===== config.mk =====
export PLATFORM = asap7
export DESIGN_NAME = pipe_mem_arbiter
export DESIGN_NICKNAME = d
export VERILOG_FILES = /design/src/rtl/pipe_mem_arbiter.sv
export SDC_FILE = /design/constraint.sdc
export NUM_CORES = 1
export LEC_CHECK = 0
export ABC_AREA = 0
export BUFFER_PORTS_ARGS = -buffer_cell BUFx4_ASAP7_75t_R
export CAP_MARGIN = 25
export CORE_ASPECT_RATIO = 0.75
export CORE_MARGIN = 0.75
export CORE_UTILIZATION = 45
export CORNER = TC
export CTS_BUF_LIST = BUFx2_ASAP7_75t_R
export DETAILED_ROUTE_END_ITERATION = 10
export PLACE_DENSITY_LB_ADDON = 0.08
export SETUP_SLACK_MARGIN = 2.0
export SKIP_CTS_REPAIR_TIMING = 1
export SYNTH_ARGS = -nofsm -noshare
export SYNTH_HDL_FRONTEND = slang
export SYNTH_SLANG_ARGS = --single-unit

===== constraint.sdc =====
# times in ps, capacitances in fF
create_clock -name clock -period 233 [get_ports clock]
set_input_delay 46.6 -clock clock [delete_from_list [all_inputs] [get_ports clock]]
set_output_delay 46.6 -clock clock [all_outputs]
set_load 3 [all_outputs]

===== src/rtl/pipe_mem_arbiter.sv =====
// rtl/pipe_mem_arbiter.sv - serialises fetch and data accesses onto one single-ported synchronous memory
// Optional fetch starvation guard: define PIPE_MEM_ARB_STARVE_GUARD_EN.
module pipe_mem_arbiter #(
  parameter int AW           = 8,
  parameter int DW           = 8,
  parameter int MEM_LAT      = 1,
  parameter int STARVE_LIMIT = 4
) (
  input  logic          clock,
  input  logic          reset,
  input  logic          if_req,
  input  logic [AW-1:0] if_addr,
  output logic [DW-1:0] if_rdata,
  output logic          if_valid,
  input  logic          d_req,
  input  logic          d_we,
  input  logic [AW-1:0] d_addr,
  input  logic [DW-1:0] d_wdata,
  output logic [DW-1:0] d_rdata,
  output logic          d_valid,
  output logic          mem_en,
  output logic          mem_we,
  output logic [AW-1:0] mem_addr,
  output logic [DW-1:0] mem_wdata,
  input  logic [DW-1:0] mem_rdata,
  output logic          stall
);

  typedef enum logic [1:0] {S_IDLE, S_ACCESS, S_WAIT, S_DONE} state_t;

  state_t          state_q, state_d;
  logic [3:0]      cnt_q;
  logic            own_if_q, own_d_q;
  logic            we_q;
  logic [AW-1:0]   addr_q;
  logic [DW-1:0]   wdata_q;
  logic [DW-1:0]   if_rdata_q, d_rdata_q;
  logic            any_req, grant_data, force_fetch, grant_now;

  assign any_req   = if_req | d_req;
  assign grant_now = (state_q == S_IDLE) & any_req;
  assign grant_data = d_req & ~force_fetch;

`ifdef PIPE_MEM_ARB_STARVE_GUARD_EN
  logic [3:0] starve_q, starve_d;

  assign force_fetch = if_req & d_req & (starve_q == 4'(STARVE_LIMIT));

  always_comb begin
    starve_d = starve_q;
    if (grant_now) begin
      if (!grant_data)
        starve_d = 4'd0;
      else if (if_req)
        starve_d = starve_q + 4'd1;
    end
  end

  always_ff @(posedge clock or posedge reset) begin
    if (reset) starve_q <= 4'd0;
    else       starve_q <= starve_d;
  end
`else
  // Without the guard the limit has no effect; data always wins.
  assign force_fetch = 1'b0 & (STARVE_LIMIT != 0);
`endif

  always_ff @(posedge clock or posedge reset) begin
    if (reset) state_q <= S_IDLE;
    else       state_q <= state_d;
  end

  always_comb begin
    state_d = state_q;
    case (state_q)
      S_IDLE:   if (any_req) state_d = S_ACCESS;
      S_ACCESS: state_d = S_WAIT;
      S_WAIT:   if (cnt_q == 4'd1) state_d = S_DONE;
      S_DONE:   state_d = S_IDLE;
      default:  state_d = S_IDLE;
    endcase
  end

  always_comb begin
    mem_en   = 1'b0;
    mem_we   = 1'b0;
    if_valid = 1'b0;
    d_valid  = 1'b0;
    case (state_q)
      S_ACCESS: begin
        mem_en = 1'b1;
        mem_we = we_q;
      end
      S_DONE: begin
        if_valid = own_if_q;
        d_valid  = own_d_q;
      end
      default: ;
    endcase
  end

  // Request fields are frozen at grant so the pipeline may change them freely afterwards.
  always_ff @(posedge clock or posedge reset) begin
    if (reset) begin
      cnt_q      <= 4'd0;
      own_if_q   <= 1'b0;
      own_d_q    <= 1'b0;
      we_q       <= 1'b0;
      addr_q     <= '0;
      wdata_q    <= '0;
      if_rdata_q <= '0;
      d_rdata_q  <= '0;
    end else begin
      if (grant_now) begin
        own_d_q  <= grant_data;
        own_if_q <= ~grant_data;
        we_q     <= grant_data & d_we;
        addr_q   <= grant_data ? d_addr : if_addr;
        if (grant_data) wdata_q <= d_wdata;
      end
      if (state_q == S_ACCESS)
        cnt_q <= 4'(MEM_LAT);
      else if (state_q == S_WAIT)
        cnt_q <= cnt_q - 4'd1;
      if (state_q == S_WAIT && cnt_q == 4'd1) begin
        if (own_if_q)          if_rdata_q <= mem_rdata;
        if (own_d_q && !we_q)  d_rdata_q  <= mem_rdata;
      end
      if (state_q == S_DONE) begin
        own_if_q <= 1'b0;
        own_d_q  <= 1'b0;
      end
    end
  end

  assign mem_addr  = addr_q;
  assign mem_wdata = wdata_q;
  assign if_rdata  = if_rdata_q;
  assign d_rdata   = d_rdata_q;
  assign stall     = (if_req & ~if_valid) | (d_req & ~d_valid);

endmodule


## Word level (Yosys, flattened, before mapping)

Cells that the tools add are included.

- Register bits: 41
- Bits of input ports: 37
- Word-level logic and storage cells: 49

- $add $sub $neg: 1
- Eq/ne operators: 6
- Mux-type cells: 14
- Bitwise operators: 9
- Reduce and logical (&&, ||, !) cells: 10

Operators by type and width:

| operator | number |
|---|---|
| two-way mux 1 bit | 8 |
| two-way mux 4 bit | 2 |
| two-way mux 8 bit | 1 |
| case mux 2 bit (4 select lines) | 1 |
| AND reduction 2 bit | 4 |
| bitwise AND 1 bit | 4 |
| equality test 2 bit, second input constant | 2 |
| equality test 4 x 1 -> 1 bit, second input constant | 1 |
| two-way mux 2 bit | 2 |
| != test 2 bit, second input constant | 2 |
| nonzero test 2 bit | 2 |
| subtractor 4 x 1 -> 4 bit, second input constant | 1 |
| inverter 1 bit | 3 |
| equality test 2 x 1 -> 1 bit, second input constant | 1 |
| logical AND 1 bit | 2 |
| zero test 2 bit | 1 |
| bitwise OR 1 bit | 2 |
| zero test 1 bit | 1 |

## Logic depth before layout (Yosys ltp)

- Depth in word-level cells: 5
- Depth in mapped cells: 6

## Worst setup path before layout

Ideal clock, no wire load.

- Path kind: register to register
- Start point: reg state_q[1]
- End point: reg if_rdata_q[0] (netlist: if_rdata[0])
- Setup time: 18.9 ps
- Arrival: 210.9 ps
- Data required time: 214.1 ps
- Path slack: 3.3 ps
- Stages on the path, launching flop included: 5
- Path buffers: 0
- Clock period less this slack: 229.7 ps
- Cells stage by stage: DFFASRHQNx1 INVx1 AND5x2 AND2x4 OA21x2

- Word-level cells in the longest chain between the ends: 3

Ends and longest elaborated chain:

| element | line | RTL |
|---|---|---|
| from (decl) | 31 | `state_t state_q, state_d;` |
| from (signal assigned) | 70 | `else state_q <= state_d;` |
| equality test 2 bit | 125 | `if (state_q == S_WAIT && cnt_q == 4'd1) begin` |
| logical AND 1 bit | 125 |  |
| AND reduction 2 bit (no line) | n/a |  |
| to (signal assigned) | 126 | `if (own_if_q) if_rdata_q <= mem_rdata;` |
| to (decl) | 37 | `logic [DW-1:0] if_rdata_q, d_rdata_q;` |

No other way between the ends.
A chain may end at the register's enable or synchronous reset.

## Final worst setup path

- Start point: reg state_q[0]
- End point: out stall

- Word-level cells in the longest chain between the ends: 5
- Elaborated cells on any way between the ends: 8
- Classes of those cells: eq/ne (1); mux (2); bitwise (5)

Ends and longest elaborated chain:

| element | line | RTL |
|---|---|---|
| equality test 2 bit (*) | 89 | `case (state_q)` |
| two-way mux 1 bit | 89 |  |
| inverter 1 bit | 140 | `assign stall = (if_req & ~if_valid) \| (d_req & ~d_valid);` |
| bitwise AND 1 bit | 140 |  |
| bitwise OR 1 bit (*) | 140 |  |
| to (decl) | 26 | `output logic stall` |

Every way passes the cells marked *; elsewhere a longest branch is shown, timed or not.

==> metrics <==
status=finished with violations; failing checks=negative setup slack; Worst Path Arrival=about 240 ps; Fmax=about 3.5 GHz; RSZ-0062 raised after global routing=yes; crit path capture type=output pin; final setup violation count=28; Die ar.=93.7 um2; Cells after Synth=about 210; skew final=4.34 ps; routability cong.=0.546; first-pass GRT wire length=~1000 um; Reg-to-Reg Start=state_q[1]; io pins=74; slowest cell on the critical path=DFFASRHQNx1; Final WS setup=-51.8 ps; Lkg Pwr=approximately 32 nW; core area=approximately 63 um2; Tmin final=~280 ps; routed len/inst=between 1.5 and 2 um; Worst Hold Path Cells=2; placement row count=25; largest net degree at the start of global routing=42; H-tree depth=2; Mapped Avg Cell Area=0.140 um2; period utilization=1.22; WP data required=around 190 ps; CTS tree=built; Worst-Skew Late Latency=54 ps; Worst-path clk slew=~40 ps; die height=between 8 and 9 um; class of the worst hold path=primary input to register; Rel. slew slack=0.567; Vias/cell=slightly above 6; Max FO, Critical Path=6; type of origin of the critical path=register; HP Start=mem_rdata[0]; clock buffer count from CTS=5; WS Path Type=register to output pin; commonest non-fill, non-tap cell in the layout=BUFx4; FF-to-FF End=state_q[0]; DRT iter0 DRCs=40; filler cell count=350; Cell Area, Synth=between 30 and 40 um2; critical path, cell by cell=BUFx6f > OR3x1 > AO22x2 > BUFx6f; Hold Path End=d_rdata[0]; Worst-Margin Slew=around 140 ps; WL M3=approximately 290 um; M4 wire length=between 70 and 80 um; fin area=about 43 um2; number of global-route vias before repair=roughly 2200; DRT M2 WL=roughly 250 um; Nets=around 390; ANT cells=0; DRC violations left=0; max-slew violation count=0; synthesis-stage register bit count=41; Seq/Total Area, Yosys=0.518; share of cells above drive strength 1=0.433; Sink Count=between 40 and 50; grt total ovfl=0; die width=roughly 11 um; detailed-route wire length=between 600 and 700 um; peak supply drop=roughly 8.4 mV; R2R cell count=5; Final Hold Viols=0; DR pass1 iterations=2; CP most frequent cell=BUFx6f; dpl hpwl=475 um; Fin Setup TNS=-348 ps; Power per Cell Area=30100 nW/um2; placed inst area=slightly above 40 um2; Post-DRT Antenna Nets=0; R2R Setup Slk=-16 ps; layout overhead on the synthesized area=44.6%; synth unique cells=25; Tot GR Track Use=0.0845; Max Root-Sink Buffers=2; Starting Density=0.473; port bufs=73; most frequent cells in the layout=70 x BUFx4, 51 x INVx1, 41 x DFFASRHQNx1, 41 x TIEHIx1, 26 x OA21x2; warnings from Yosys=1; Crit path largest cell delay=between 70 and 80 ps; DR vias=about 2500; max cap viols=0; clock root buffer=BUFx2
## how the worst max path moves through the flow
stage / start / to / cells past startpoint
after global placement: state_q[1] / if_rdata[5] / 4
after floorplan: state_q[1] / if_rdata[0] / 4
after detailed placement: state_q[1] / if_rdata[0] / 4
after CTS: state_q[0] / stall / 4
final: state_q[0] / stall / 4
after global routing: state_q[0] / stall / 4
## area by class of cell
type | count | area, um2 | share of cell area
Clock inverter | 3 | 0.175 | 0.00403
Inverter | 53 | 2.39 | 0.0551
Tie cell | 41 | 1.79 | 0.0413
Timing Repair Buffer | 95 | 9.74 | 0.224
Sequential cell | 41 | 15.5 | 0.358
Clock buffer | 5 | 0.365 | 0.00840
Tap cell | 50 | 1.46 | 0.0336
Multi-Input combinational cell | 113 | 11.9 | 0.275
## flip-flops by register name, summed over array words and instances, names as in the netlist
signal and count:
d_rdata 8, mem_addr 8, we_q 1, if_rdata 8, mem_wdata 8, own_if_q 1
state_q 2, own_d_q 1, cnt_q 4
## Yosys cell counts (all sizes together)
library cell / number / area (um2)
AOI211: 1 / 0.175
DFFASRHQN: 41 / 15.5
TIEHI: 1 / 0.0437
OAI22: 1 / 0.146
AND5: 1 / 0.292
BUF: 8 / 0.627
AO32: 4 / 0.467
AND3: 2 / 0.175
OAI21: 2 / 0.233
AO21: 20 / 1.75
OR5: 1 / 0.117
OA211: 9 / 1.05
OR3: 12 / 1.05
OA21: 26 / 2.65
AO22: 1 / 0.131
AND2: 6 / 0.642
INV: 53 / 2.36
AND4: 1 / 0.102
AOI21: 8 / 0.933
XOR2: 1 / 0.160
NAND2: 15 / 1.37
## report_power, final
part | internal [mW] | switching [mW]
clock network | 0.0253 | 0.0683
logic | 0.423 | 0.372
registers | 0.364 | 0.0537
total | 0.812 | 0.494
## through the flow
step	power [mW]	std cells	setup slack (ps)	util	hold slack [ps]
6_report	1.31	401	-51.8	0.684	14.0
5_1_grt	1.35	401	-61.9	0.684	11.4
4_1_cts	1.23	388	-62.4	0.656	14.0
3_5_place_dp	1.15	380	-6.30	0.648	58.5
3_3_place_gp	1.14	380	-1.98	0.648	57.9
2_1_floorplan	0.900	254	3.25	-	56.0
## layer usage
layer | share of wire | global-route usage
M4 | 0.12 | 0.0302
M5 | 0.052 | 0.0337
M2 | 0.39 | 0.201
M6 | 0 | 0
M7 | 0 | 0
M3 | 0.44 | 0.151
## kinds of logic after synthesis
| logic type | Yosys count | share of synthesized area |
|---|---|---|
| AOI/OAI and AO/OA | 72 | 0.251 |
| xor gates and xnor gates | 1 | 0.00534 |
| buffers and inverters | 61 | 0.0996 |
| DFF | 41 | 0.518 |
| other | 1 | 0.00146 |
| and+or+nand+nor | 38 | 0.125 |
## critical path, delay by kind of cell (launching register included)
kind	cells	cell delay, ps
DFF	1	76
buffers and inverters	2	46
AOI/OAI and AO/OA	1	29
and+or+nand+nor	1	33
Note: power is estimated with default switching activity, not from simulation.
